`src/rtl/am2901_useq_pkg.sv`:
```
// Shared types and microword layout for the Am2901 microprogram sequencer.
// Field offsets below the branch address are fixed; the rest depend on ADDR_W.
package am2901_useq_pkg;

    typedef enum logic [2:0] {
        NXT_CONT = 3'd0,
        NXT_JMP  = 3'd1,
        NXT_JZ   = 3'd2,
        NXT_JNC  = 3'd3,
        NXT_CALL = 3'd4,
        NXT_RET  = 3'd5,
        NXT_LOOP = 3'd6,
        NXT_HALT = 3'd7
    } next_op_t;

    typedef enum logic {
        ST_IDLE = 1'b0,
        ST_RUN  = 1'b1
    } state_t;

    localparam logic [1:0] CIN_ZERO  = 2'b00;
    localparam logic [1:0] CIN_ONE   = 2'b01;
    localparam logic [1:0] CIN_CARRY = 2'b10;
    localparam logic [1:0] CIN_EXT   = 2'b11;

    localparam logic [8:0] NOP_I = 9'h040;

    localparam int LD_CNT_BIT = 0;
    localparam int CIN_LSB    = 1;
    localparam int D_LSB      = 3;
    localparam int B_LSB      = 7;
    localparam int A_LSB      = 11;
    localparam int I_LSB      = 15;
    localparam int BR_LSB     = 24;

    function automatic int nxt_lsb(input int addr_w);
        return BR_LSB + addr_w;
    endfunction

endpackage

```
`src/rtl/am2901_useq_stack.sv`:
```
// Return-address LIFO for CALL/RET; the caller must not push when full or pop when empty.
module am2901_useq_stack #(
    parameter int ADDR_W = 6,
    parameter int DEPTH  = 4
) (
    input  logic              cp,
    input  logic              rst_n,
    input  logic              clear,
    input  logic              push,
    input  logic              pop,
    input  logic [ADDR_W-1:0] push_data,
    output logic [ADDR_W-1:0] top,
    output logic              full,
    output logic              empty
);

    localparam int SP_W  = $clog2(DEPTH + 1);
    localparam int IDX_W = (DEPTH > 1) ? $clog2(DEPTH) : 1;

    logic [ADDR_W-1:0] mem [DEPTH];
    logic [SP_W-1:0]   sp;
    logic [SP_W-1:0]   sp_m1;

    assign sp_m1 = sp - SP_W'(1);
    assign full  = (sp == SP_W'(DEPTH));
    assign empty = (sp == '0);
    assign top   = mem[sp_m1[IDX_W-1:0]];

    always_ff @(posedge cp or negedge rst_n) begin
        if (!rst_n) begin
            sp <= '0;
        end else if (clear) begin
            sp <= '0;
        end else if (push && !full) begin
            sp <= sp + SP_W'(1);
        end else if (pop && !empty) begin
            sp <= sp_m1;
        end
    end

    // Entries need no reset: resetting the pointer is what discards them.
    always_ff @(posedge cp) begin
        if (push && !full && !clear) begin
            mem[sp[IDX_W-1:0]] <= push_data;
        end
    end

endmodule

```
`src/rtl/am2901_useq.sv`:
```
// Microprogram sequencer driving one Am2901 slice, one microword per clock,
// with branch-on-flag, counted loops and a small subroutine stack.
module am2901_useq
    import am2901_useq_pkg::*;
#(
    parameter  int ADDR_W = 6,
    parameter  int DEPTH  = 4,
    localparam int UW     = 27 + ADDR_W
) (
    input  logic              cp,
    input  logic              rst_n,
    input  logic              start,
    input  logic [ADDR_W-1:0] start_addr,
    output logic              busy,
    output logic              done,
    output logic              stack_err,
    output logic [ADDR_W-1:0] cs_addr,
    input  logic [UW-1:0]     cs_data,
    input  logic              z,
    input  logic              cout,
    input  logic              ext_cin,
    output logic [8:0]        am_i,
    output logic [3:0]        am_a,
    output logic [3:0]        am_b,
    output logic [3:0]        am_d,
    output logic              am_cin
);

    localparam int NXT_LSB = nxt_lsb(ADDR_W);

    state_t            state;
    logic [ADDR_W-1:0] upc;
    logic [3:0]        cnt;
    logic              carry_q;

    next_op_t          op;
    logic [ADDR_W-1:0] f_br;
    logic [8:0]        f_i;
    logic [3:0]        f_a;
    logic [3:0]        f_b;
    logic [3:0]        f_d;
    logic [1:0]        f_cin_sel;
    logic              f_ld_cnt;
    logic              run_cin;

    logic [ADDR_W-1:0] upc_inc;
    logic [ADDR_W-1:0] next_upc;
    logic [3:0]        cnt_next;
    logic              push_req;
    logic              pop_req;
    logic              err;
    logic              leave;

    logic [ADDR_W-1:0] stk_top;
    logic              stk_full;
    logic              stk_empty;
    logic              run;

    assign op        = next_op_t'(cs_data[NXT_LSB +: 3]);
    assign f_br      = cs_data[BR_LSB +: ADDR_W];
    assign f_i       = cs_data[I_LSB +: 9];
    assign f_a       = cs_data[A_LSB +: 4];
    assign f_b       = cs_data[B_LSB +: 4];
    assign f_d       = cs_data[D_LSB +: 4];
    assign f_cin_sel = cs_data[CIN_LSB +: 2];
    assign f_ld_cnt  = cs_data[LD_CNT_BIT];

    assign run     = (state == ST_RUN);
    assign cs_addr = upc;
    assign upc_inc = upc + ADDR_W'(1);

    always_comb begin
        run_cin = 1'b0;
        case (f_cin_sel)
            CIN_ZERO:  run_cin = 1'b0;
            CIN_ONE:   run_cin = 1'b1;
            CIN_CARRY: run_cin = carry_q;
            CIN_EXT:   run_cin = ext_cin;
            default:   run_cin = 1'b0;
        endcase
    end

    // Outside RUN the slice sees a no-write NOP so it never disturbs its registers.
    assign am_i   = run ? f_i     : NOP_I;
    assign am_a   = run ? f_a     : 4'd0;
    assign am_b   = run ? f_b     : 4'd0;
    assign am_d   = run ? f_d     : 4'd0;
    assign am_cin = run ? run_cin : 1'b0;

    always_comb begin
        next_upc = upc_inc;
        cnt_next = cnt;
        push_req = 1'b0;
        pop_req  = 1'b0;
        err      = 1'b0;
        leave    = 1'b0;
        case (op)
            NXT_CONT: next_upc = upc_inc;
            NXT_JMP:  next_upc = f_br;
            NXT_JZ:   if (z) next_upc = f_br;
            NXT_JNC:  if (!cout) next_upc = f_br;
            NXT_CALL: begin
                if (stk_full) begin
                    err = 1'b1;
                end else begin
                    push_req = 1'b1;
                    next_upc = f_br;
                end
            end
            NXT_RET: begin
                if (stk_empty) begin
                    err = 1'b1;
                end else begin
                    pop_req  = 1'b1;
                    next_upc = stk_top;
                end
            end
            NXT_LOOP: begin
                if (cnt != 4'd0) begin
                    cnt_next = cnt - 4'd1;
                    next_upc = f_br;
                end
            end
            NXT_HALT: leave = 1'b1;
            default:  next_upc = upc_inc;
        endcase
        if (err) leave = 1'b1;
        // A load in the same word wins over the decrement; the branch used the old count.
        if (f_ld_cnt) cnt_next = f_d;
    end

    am2901_useq_stack #(
        .ADDR_W(ADDR_W),
        .DEPTH (DEPTH)
    ) u_stack (
        .cp       (cp),
        .rst_n    (rst_n),
        .clear    (!run && start),
        .push     (run && push_req),
        .pop      (run && pop_req),
        .push_data(upc_inc),
        .top      (stk_top),
        .full     (stk_full),
        .empty    (stk_empty)
    );

    always_ff @(posedge cp or negedge rst_n) begin
        if (!rst_n) begin
            state     <= ST_IDLE;
            upc       <= '0;
            cnt       <= 4'd0;
            carry_q   <= 1'b0;
            busy      <= 1'b0;
            done      <= 1'b0;
            stack_err <= 1'b0;
        end else begin
            done <= 1'b0;
            case (state)
                ST_IDLE: begin
                    if (start) begin
                        upc       <= start_addr;
                        carry_q   <= 1'b0;
                        stack_err <= 1'b0;
                        busy      <= 1'b1;
                        state     <= ST_RUN;
                    end
                end
                ST_RUN: begin
                    carry_q <= cout;
                    cnt     <= cnt_next;
                    if (leave) begin
                        state <= ST_IDLE;
                        busy  <= 1'b0;
                        done  <= 1'b1;
                        if (err) stack_err <= 1'b1;
                    end else begin
                        upc <= next_upc;
                    end
                end
                default: state <= ST_IDLE;
            endcase
        end
    end

endmodule

```
`config.mk`:
```
export PLATFORM = asap7
export DESIGN_NAME = am2901_useq
export DESIGN_NICKNAME = d
export VERILOG_FILES = /design/src/rtl/am2901_useq_pkg.sv /design/src/rtl/am2901_useq_stack.sv /design/src/rtl/am2901_useq.sv
export SDC_FILE = /design/constraint.sdc
export NUM_CORES = 1
export LEC_CHECK = 0
export CORE_ASPECT_RATIO = 0.8
export CORE_MARGIN = 3
export CORE_UTILIZATION = 55
export CORNER = WC
export DETAILED_ROUTE_END_ITERATION = 7
export DONT_BUFFER_PORTS = 1
export GPL_TIMING_DRIVEN = 0
export HOLD_SLACK_MARGIN = 15.0
export PLACE_DENSITY = 0.73
export SKIP_LAST_GASP = 1
export SLEW_MARGIN = 20
export SYNTH_ARGS = -nofsm -noshare
export SYNTH_HDL_FRONTEND = slang
export SYNTH_HIERARCHICAL = 1
export SYNTH_MINIMUM_KEEP_SIZE = 0
export SYNTH_SLANG_ARGS = --single-unit
```
`constraint.sdc`:
```
# times in ps, capacitances in fF
create_clock -name cp -period 985 [get_ports cp]
set_clock_uncertainty 20 [all_clocks]
set_input_delay 49.25 -clock cp [delete_from_list [all_inputs] [get_ports cp]]
set_output_delay 49.25 -clock cp [all_outputs]
set_load 10 [all_outputs]
```
Word-level counts from Yosys, hierarchy flattened. Memories as Yosys holds them, arrays and structs flattened. Index checks and enable logic that the tools add are counted. W data, S select, Z words.

Reductions and logical operators: 20. Multiplexer cells: 45. Bitwise gates (word level): 1. Equal/unequal tests: 15. Add/sub/neg operators: 4.

Operators with widths (number): $mux W6 (7); $pmux W6 S6 (1); $mux W4 (6); $mux W1 (20); $eq A3 B3 Y1 const B (5); $pmux W6 S2 (1); $pmux W1 S2 (5); $mux W3 (3); $mux W9 (1); $add A6 B1 Y6 const B (1); $eq A3 B2 Y1 const B (2); $logic_and A1 B1 Y1 (6); $reduce_and A3 Y1 (2); $eq A2 B2 Y1 const B (2); $logic_not A1 Y1 (4); $ne A2 B1 Y1 const B (2); $ne A2 B2 Y1 const B (2); $pmux W1 S4 (1); $reduce_and A2 Y1 (2); $reduce_bool A2 Y1 (2); $reduce_bool A4 Y1 (1); $sub A4 B1 Y4 const B (1); $add A3 B1 Y3 const B (1); $eq A3 B1 Y1 const B (1); 6 further kinds (6).

Output and inout bits: 31. RAM bits: 24. Memories kept: 1. Register bits after elaboration: 18.

Memory list: u_stack.mem (words 4, width 6, rd ports 1, clocked after Yosys merged registers in 0, wr ports 1, RTL line am2901_useq_stack.sv:20) `logic [ADDR_W-1:0] mem [DEPTH];`.

Depth between registers and ports, before layout. Gate-level depths: netlist (run 1).

Depth after elaboration: 8. Mapped depth: 10. Mapped depth without buffers: 8.

Modules after synthesis. Netlist (run 1), hierarchy kept.

Modules (own cells, without submodules): am2901_useq_stack (times used 1, area an instance 21.783 sq um, sequential area each 8.136 sq um, cells an instance 176); am2901_useq (times used 1, area an instance 18.925 sq um, sequential area each 5.686 sq um, cells an instance 159).

Least setup slack after synthesis (run 1). OpenSTA, ideal clock, no wires.

Path type: register to register. Start point: reg u_stack.sp[0]. End point: reg u_stack.sp[0]. Buffers on the path: 3. Arrival time: 449.0 ps. Slack: 482.7 ps. Library setup time: 33.3 ps. Clock period less this slack: 502.3 ps. Cell stages (with the launch flop): 11. Data required time: 931.7 ps. Cells stage by stage: DFFASRHQNx1 > BUFx12f > AND3x1 > BUFx6f > INVx1 > AND4x1 > AND2x2 > OR2x2 > AO221x1 > OA211x2 > BUFx2.

RTL lines: from (decl) (RTL line am2901_useq_stack.sv:21) `logic [SP_W-1:0] sp;`; from (signal assigned) (RTL line am2901_useq_stack.sv:35) `sp <= sp + SP_W'(1);`; from (signal assigned) (RTL line am2901_useq_stack.sv:37) `sp <= sp_m1;`; $logic_not A3 Y1 * (RTL line am2901_useq_stack.sv:26) `assign empty = (sp == '0);`; net stk_empty (RTL line am2901_useq.sv:56) `logic stk_empty;`; $mux W1 (RTL line am2901_useq.sv:111) `if (stk_empty) begin`; $mux W1 (RTL line am2901_useq.sv:97) `case (op)`; $logic_and A1 B1 Y1 (RTL line am2901_useq.sv:140) `.pop (run && pop_req),`; $logic_and A1 B1 Y1 * (RTL line am2901_useq_stack.sv:36) `end else if (pop && !empty) begin`; $reduce_bool A3 Y1 (no source line) *.

Mark *: on every way through the listed nets, which the timed path passes. The rest lies on a longest branch. The select of a mux whose other input is x is not followed. A chain may end at the register's enable or synchronous reset.

Worst setup path in the final report (run 1).
Start point: reg u_stack.sp[0]. End point: reg upc[0] (netlist: cs_addr[0]).

Word-level cells in the longest chain between the ends: 6.

RTL lines: $logic_not A3 Y1 * (RTL line am2901_useq_stack.sv:26); net stk_empty (RTL line am2901_useq.sv:56); $mux W1 (RTL line am2901_useq.sv:111); $pmux W1 S2 (RTL line am2901_useq.sv:97); $mux W1 (RTL line am2901_useq.sv:127) `if (err) leave = 1'b1;`; $ne A2 B2 Y1 (no source line); $reduce_and A2 Y1 (no source line); to (signal assigned) (RTL line am2901_useq.sv:161) `upc <= start_addr;`; to (signal assigned) (RTL line am2901_useq.sv:177) `upc <= next_upc;`; to (decl) (RTL line am2901_useq.sv:32) `logic [ADDR_W-1:0] upc;`.

Marked as above.

==> flow_summary.ini, run 1 <==
[outcome]
outcome = finished, final reports clean

[sta]
report.final.slew_viol_count = 0
grt_setup_unrepaired = no
slew-limit-headroom_pct = 40.0
final.hold.worst_slack_ps = 18.5
hold_violations = 0
timing_worst_slew_pin_value_ps = 192
timing.final.crit_period_ps = 579
final.period_utilization_pct = 58.8
setup_viol_count_final = 0
clock.fmax_mhz = 1730
fin_tns_setup_ps = 0

[cts]
post_cts_resized = 0
clkLatencyLatePin_ps = 86
clock_sinks = 42
tritoncts.num_buffers = 5
tritoncts_clock_tree = built
clkSlewWorstSetupHoldPaths_ps = 71
cts.hold.buffers_added = 45
htree_num_levels = 2
ctsLongestPathBuffers = 2
clock_tree.root_cell = BUFx2
post-cts-setup-buffer-count = 0

[route]
via_per_inst = 7.38
drc = 0
drt_total_wl_um = 1090
vias = 3394
dr_wl_cell_um = 2.36
detailedRoute.firstPassIterationCount = 4
number_of_drc_violations_after_detailed_routing_iteration_0 = 106
number_of_nets_with_antenna_violations_after_detailed_routing = 0

[placed_design]
placement.io_buffers = 0
detailedPlacementHpwl_um = 828
placed_cells_incl_taps = 405
final_replace_weighted_congestion = 0.575

[floorplanning]
dieHeight_um = 13.7
dieArea_um2 = 214
die_x_um = 15.6
row_count = 27
placeableCoreArea_um2 = 69.7
boundaryPins = 76
start_util_pct = 58.4

[worst_setup_path]
endpoint_kind = register
critPathLaunchType = register
crit_type = reg -> reg
worst_ep_required_time_ps = 1026
critical_path.max_fanout = 10
cp_data_arrival_time_ps = 619

[grt]
first_global_vias = 3093
pin_count_of_the_biggest_net_entering_global_routing = 19
grt_overflow = 0
grtUsageTotal_pct = 5.92
first_pass_grt_wire_length_um = 1630

[synth]
avgSynthCellArea_um2 = 0.122
post_synth_instance_area_um2 = 40.7
postSynthRegisterBits = 42
async_flop_share_pct = 42.9
synthesis.instances = 335
synth_top_flop_cell = DFFHQNx1
synth-warning-count = 33
number_of_distinct_library_cells_after_synthesis = 36
ys_seq_area_share_pct = 34.0

[min_path]
holdCritPathClass = in -> async

[pwr]
peakVddDrop_mv = 2.27
total_power_density_per_cell_area_nw_per_um2 = 5210
total_leakage_power_nw = 515

[layout]
areaGrowthSynthToFinish_pct = 16.5
layout_commonest_cell = BUFx2
layout_common_cells = 65 x BUFx2, 48 x INVx1, 32 x AO21x1, 31 x AND2x2, 24 x DFFHQNx1
fin_nets = 450
final-instance-count-excl-fill = 460
drive_gt1_share_pct = 42.9
n_antenna_cell = 0
final_util_pct = 68.1

[run]
maxCapViolCount = 0
## synth_stat cells (all sizes together), types with 6 or more instances
cell	n	area, um^2
INV	56	2.64
AO21	45	4.13
AND2	31	2.71
BUF	30	3.31
DFFHQN	24	7.00
DFFASRHQN	18	6.82
AND5	14	1.63
NAND2	14	1.22
OA21	13	1.33
AND4	11	1.14
NOR2	10	0.875
OA211	9	1.05
OR4	9	0.919
AO221	7	1.02
OR2	6	0.525
OR3	6	0.525
OR5	6	0.700
## worst paths after layout
check,endpoint,slack [ps],depth (start not counted),from
setup / recovery,cs_addr[0],406,13,u_stack/sp[0]
hold / removal,cs_addr[5],18,4,rst_n
setup reg to reg,cs_addr[0],406,13,u_stack/sp[0]
hold reg to reg,cnt[1],72,1,cnt[1]
max in group asynchronous,u_stack/sp[0],885,4,rst_n
min in group cp,cnt[1],22,4,cs_data[0]
## routing by layer
layer | vias to the layer above | global-route usage, % | routed length [um] | share of wire, %
M1 | 1281 | - | - | -
M2 | 1797 | 12.9 | 382 | 35
M3 | 257 | 10.2 | 461 | 42
M4 | 59 | 3.13 | 157 | 14
M5 | 0 | 2.94 | 84 | 7.7
M6 | 0 | 0 | 0 | 0
M7 | - | 0 | 0 | 0
## cell type report
type	instances	area, um^2
timing repair buffer	47	3.43
clock buffer	6	0.802
tie	18	0.787
inverter	56	2.64
sequential	42	13.8
tap	54	1.57
fill	397	22.2
multi-input combinational	205	20.8
buffer	30	3.31
clock inverter	2	0.219
## through the flow
step / power, mW / setup slack [ps] / instance area [um^2]
after global placement: 0.212 / 455 / 43.0
after detailed placement: 0.212 / 452 / 43.0
after CTS: 0.247 / 409 / 47.3
after global routing: 0.256 / 391 / 47.4
final: 0.247 / 406 / 47.4
after floorplan: 0.198 / 483 / 41.4
## report_power, final
group	total (mW)	switching (mW)	leakage, nW	internal (mW)
clock	0.0282	0.0148	18.5	0.0133
sequential	0.0772	0.0103	113	0.0669
combinational	0.142	0.0785	383	0.0629
## worst max-delay path, stage by stage, from the launching register on
cell,delay [ps]
DFFASRHQNx1,117
BUFx12f,41
AND3x1,28
BUFx6f,32
OR3x1,46
AND4x1,27
BUFx2,30
BUFx6f,27
AO21x2,46
INVx3,23
OA21x2,34
BUFx2,25
AO22x2,29
BUFx2,26
## flip-flops by register name (all words and copies together), names as in the netlist
signal       flops
busy             1
carry_q          1
run              1
cs_addr          6
stack_err        1
cnt              4
u_stack/sp       3
u_stack/mem     24
done             1
## cell families after synthesis
family | synth area share (%)
XOR/XNOR | 1.58
buffers and inverters | 14.6
flip-flops | 34.0
AND/OR/NAND/NOR | 26.3
other | 0.215
AO/OA/AOI/OAI | 23.4
Power figures use the tool's default switching activity.
==> run 2, diff against run 1 <==
--- a/config.mk
+++ b/config.mk
@@ -13,7 +13,7 @@
 export DONT_BUFFER_PORTS = 1
 export GPL_TIMING_DRIVEN = 0
 export HOLD_SLACK_MARGIN = 15.0
-export PLACE_DENSITY = 0.73
+export PLACE_DENSITY = 0.76
 export SKIP_LAST_GASP = 1
 export SLEW_MARGIN = 20
 export SYNTH_ARGS = -nofsm -noshare
==> constraint.sdc (replaced) <==
# times in ps, capacitances in fF
create_clock -name cp -period 520 [get_ports cp]
set_clock_uncertainty 20 [all_clocks]
set_input_delay 26 -clock cp [delete_from_list [all_inputs] [get_ports cp]]
set_output_delay 26 -clock cp [all_outputs]
set_load 10 [all_outputs]
==> flow_summary.ini, run 2 (synthesis results as in run 1) <==
[worst_setup_path]
critPathLaunchType = register
endpoint_kind = register
reg2regPathDepth = 9
critical_path.max_fanout = 10
cp.depth = 9
max_stage_delay_ps = 105
critical_path.slowest_cell = DFFASRHQNx1
cp_data_arrival_time_ps = 567
critical_path_buf_inv_count = 4
cp_cell_sequence = BUFx12 > NAND2x2 > NOR2x2 > OR4x1 > INVx2 > INVx2 > BUFx6f > OR4x1 > AO21x2
crit_type = reg -> reg
worst_ep_required_time_ps = 580
critical_path.top_delay_family = simple AND/OR/NAND/NOR gates

[sta]
timing.final.crit_period_ps = 507
final.period_utilization_pct = 97.5
setup_viol_count_final = 0
clock.fmax_mhz = 1970
timing_worst_slew_pin_value_ps = 194
hold_violations = 0
report.final.slew_viol_count = 0
slew-limit-headroom_pct = 39.3
fin_tns_setup_ps = 0

[floorplanning]
start_util_pct = 58.4
die_x_um = 15.6
boundaryPins = 76
row_count = 27
dieHeight_um = 13.7
dieArea_um2 = 214
placeableCoreArea_um2 = 69.7

[cts]
tritoncts_clock_tree = built
clkSlewWorstSetupHoldPaths_ps = 62
htree_num_levels = 2
clock_tree.root_cell = BUFx2
tritoncts.num_buffers = 5
clock_sinks = 42
clkLatencyLatePin_ps = 82
ctsLongestPathBuffers = 2

[pwr]
net_switching_power_mw = 0.194
total_leakage_power_nw = 542
total_power_density_per_cell_area_nw_per_um2 = 9430
p_comb_share_pct = 58.1
power.share.switching_pct = 41.9
part_of_the_power_in_registers_pct = 31.4
peakVddDrop_mv = 3.56
power.clock.fraction_pct = 10.4
cellInternalPower_mw = 0.269

[layout]
seq_area_um2 = 13.8
layout_commonest_cell = BUFx2
final-instance-count-excl-fill = 483
number_of_flip_flops_under_the_largest_register_name = 24
layout_common_cells = 87 x BUFx2, 48 x INVx1, 32 x AO21x1, 30 x AND2x2, 24 x DFFHQNx1
drive_gt1_share_pct = 46.6
multi_input_area_um2 = 21.0
n_fill_cell = 348
n_antenna_cell = 0
areaGrowthSynthToFinish_pct = 20.8
fin_nets = 473

[placed_design]
placed_cells_incl_taps = 405
detailedPlacementHpwl_um = 829
placement.io_buffers = 0
final_replace_weighted_congestion = 0.569

[route]
number_of_drc_violations_after_detailed_routing_iteration_0 = 68
vias = 3523
drc = 0
drt_total_wl_um = 1120
via_per_inst = 7.29
detailedRoute.firstPassIterationCount = 4
number_of_nets_with_antenna_violations_after_detailed_routing = 0
dr_wl_cell_um = 2.32

[grt]
grt_overflow = 0
first_global_vias = 3282
first_pass_grt_wire_length_um = 1700
grtUsageTotal_pct = 6.10
pin_count_of_the_biggest_net_entering_global_routing = 19

[min_path]
hold_path_depth = 5
holdCritPathClass = in -> reg

[run]
maxCapViolCount = 0

[outcome]
outcome = finished, final reports clean
-- run 2: final timing paths --
check,start,end,slack (ps)
max in group asynchronous,rst_n,u_stack/sp[1],415
worst max-delay path,u_stack/sp[0],u_stack/mem[0][2],13
worst min register to register,u_stack/mem[2][3],u_stack/mem[2][3],76
worst min-delay path,cout,carry_q,22
min in group asynchronous,rst_n,carry_q,22
worst max register to register,u_stack/sp[0],u_stack/mem[0][2],13
-- run 2: final cells by class --
class / instances / share of cell area, %
Tap cell: 54 / 3.20
Sequential cell: 42 / 28.1
Timing Repair Buffer: 70 / 10.4
Buffer: 30 / 6.70
Clock inverter: 2 / 0.237
Multi-Input combinational cell: 205 / 42.8
Tie cell: 18 / 1.60
Clock buffer: 6 / 1.63
Inverter: 56 / 5.39
-- run 2: through the flow --
step                      power (mW)  hold WS [ps]  util, %  worst slack, ps  cell area, um^2
after floorplan                0.374         -22.2        -             17.7             41.4
after global placement         0.400         -21.4     61.7            -9.48             43.0
after detailed placement       0.401         -21.4     61.7            -11.1             43.0
final                          0.464          21.9     70.6             13.0             49.2
after CTS                      0.459          15.8     69.7            0.725             48.6
after global routing           0.480          16.0     70.6            -2.05             49.2
-- run 2: tightest hold or removal path: stages --
cell and delay (ps):
BUFx2 23, BUFx2 26, BUFx2 26, AO21x1 29
BUFx2 28
-- run 2: repair_timing --
| action | in CTS | in global routing |
|---|---|---|
| pin swaps | 0 | 2 |
| hold endpoints to repair | 33 | 4 |
| resized for setup | 4 | 3 |
| setup buffers | 0 | 3 |
| setup endpoints to repair | 21 | 23 |
| hold buffers | 63 | 4 |
-- run 2: power by group through the flow --
stage                     clock [mW]  combinational [mW]  sequential (mW)
final                         0.0484               0.269            0.146
after CTS                     0.0489               0.264            0.146
after detailed placement           0               0.252            0.149
after global placement             0               0.251            0.149
after floorplan                    0               0.227            0.146
after global routing          0.0514               0.280            0.148
-- run 2: layer usage --
| metal | global-route usage, % | vias up | wire length, um |
|---|---|---|---|
| M7 | 0 | - | 0 |
| M5 | 3.58 | 2 | 107 |
| M2 | 12.3 | 1813 | 338 |
| M3 | 10.7 | 314 | 487 |
| M1 | - | 1327 | - |
| M4 | 3.51 | 67 | 188 |
| M6 | 0 | 0 | 0 |
==> run 3, diff against run 2 <==
--- a/config.mk
+++ b/config.mk
@@ -13,6 +13,7 @@
 export DONT_BUFFER_PORTS = 1
 export GPL_TIMING_DRIVEN = 0
 export HOLD_SLACK_MARGIN = 15.0
+export MAX_ROUTING_LAYER = M5
 export PLACE_DENSITY = 0.76
 export SKIP_LAST_GASP = 1
 export SLEW_MARGIN = 20
==> flow_summary.ini, run 3 (synthesis results as in run 1) <==
[outcome]
outcome = finished, final reports clean

[grt]
first_global_vias = 3237
pin_count_of_the_biggest_net_entering_global_routing = 19
grt_overflow = 0
grtUsageTotal_pct = 7.92
first_pass_grt_wire_length_um = 1710

[pwr]
report.power.total_mw = 0.463
peakVddDrop_mv = 3.56
total_leakage_power_nw = 542
total_power_density_per_cell_area_nw_per_um2 = 9420

[sta]
final.hold.worst_slack_ps = 21.9
setup_viol_count_final = 0
final.period_utilization_pct = 97.2
slew-limit-headroom_pct = 39.9
hold_violations = 0
fin_tns_setup_ps = 0
clock.fmax_mhz = 1980
report.final.slew_viol_count = 0
timing_worst_slew_pin_value_ps = 192
timing.final.crit_period_ps = 505
worst_slack_ps = 14.5

[floorplanning]
row_count = 27
placeableCoreArea_um2 = 69.7
die_x_um = 15.6
dieArea_um2 = 214
start_util_pct = 58.4
boundaryPins = 76
dieHeight_um = 13.7

[run]
maxCapViolCount = 0

[placed_design]
final_replace_weighted_congestion = 0.626
detailedPlacementHpwl_um = 829
placement.io_buffers = 0
pre_cts_slack_ps = -11.2

[worst_setup_path]
critical_path.max_fanout = 10
setup.reg_to_reg.worst_slack_ps = 15
cp_data_arrival_time_ps = 566
crit_type = reg -> reg
worst_ep_required_time_ps = 581
critPathLaunchType = register
reg2regPathDepth = 9
endpoint_kind = register

[layout]
seq_area_um2 = 13.8
multi_input_area_um2 = 21.0
layout_commonest_cell = BUFx2
areaGrowthSynthToFinish_pct = 20.8
fin_nets = 473
n_antenna_cell = 0
n_fill_cell = 348
layout_common_cells = 87 x BUFx2, 48 x INVx1, 32 x AO21x1, 30 x AND2x2, 24 x DFFHQNx1
number_of_flip_flops_under_the_largest_register_name = 24
drive_gt1_share_pct = 46.6

[route]
via_per_inst = 7.29
m4_routed_wl_um = 171
wirelength_m2_um = 363
number_of_drc_violations_after_detailed_routing_iteration_0 = 86
wl_m3_um = 488
dr_wl_cell_um = 2.31
vias = 3520
detailedRoute.firstPassIterationCount = 4
drc = 0
drt_total_wl_um = 1120
number_of_nets_with_antenna_violations_after_detailed_routing = 0

[cts]
clkSlewWorstSetupHoldPaths_ps = 62
ctsLongestPathBuffers = 2
clock_sinks = 42
tritoncts_clock_tree = built
tritoncts.num_buffers = 5
htree_num_levels = 2
clock_tree.root_cell = BUFx2
clkLatencyLatePin_ps = 82

[min_path]
hold_path_depth = 5
holdCritPathClass = in -> reg
-- run 3: final timing paths --
check | from | endpoint
worst min register to register | u_stack/mem[2][3] | u_stack/mem[2][3]
max in group asynchronous | rst_n | u_stack/sp[1]
worst max-delay path | u_stack/sp[0] | u_stack/mem[0][2]
min in group asynchronous | rst_n | carry_q
worst max register to register | u_stack/sp[0] | u_stack/mem[0][2]
worst min-delay path | cout | carry_q
-- run 3: routing by layer --
layer,part of all wire (%),global-route usage [%]
M3,44,11.0
M5,8.6,3.18
M6,0,-
M2,32,12.9
M4,15,2.82
M7,0,-
-- run 3: layout make-up --
cell class / count / share of cell area (%)
buffer: 30 / 6.70
clock buffer: 6 / 1.63
clock inverter: 2 / 0.237
inverter: 56 / 5.39
multi-input combinational: 205 / 42.8
sequential: 42 / 28.1
tap: 54 / 3.20
tie: 18 / 1.60
timing repair buffer: 70 / 10.4
-- run 3: through the flow --
step                      util, %  area, um^2  cells
after CTS                    69.7        48.6    476
final                        70.6        49.2    483
after global placement       61.7        43.0    405
after global routing         70.6        49.2    483
after detailed placement     61.7        43.0    405
after floorplan                 -        41.4    351
-- run 3: where the power goes --
group,switching (mW),internal (mW),total [mW],leakage (nW)
combinational,0.150,0.118,0.269,412
sequential,0.0191,0.127,0.146,113
clock,0.0247,0.0238,0.0485,16.0
total,0.194,0.269,0.463,542
-- run 3: repair_timing --
action	4_1_cts	5_1_grt
gates resized for setup	4	3
hold buffers	63	4
endpoints found under the setup margin	21	23
setup buffers	0	3
pin swaps	0	2
endpoints found under the hold margin	33	4
-- run 3: critical path: stages (launching register included) --
cell and delay (ps):
DFFASRHQNx1 104, BUFx12 49, NAND2x2 24, NOR2x2 25, OR4x1 68, INVx2 29
INVx2 19, BUFx6f 32, OR4x1 84, AO21x2 49
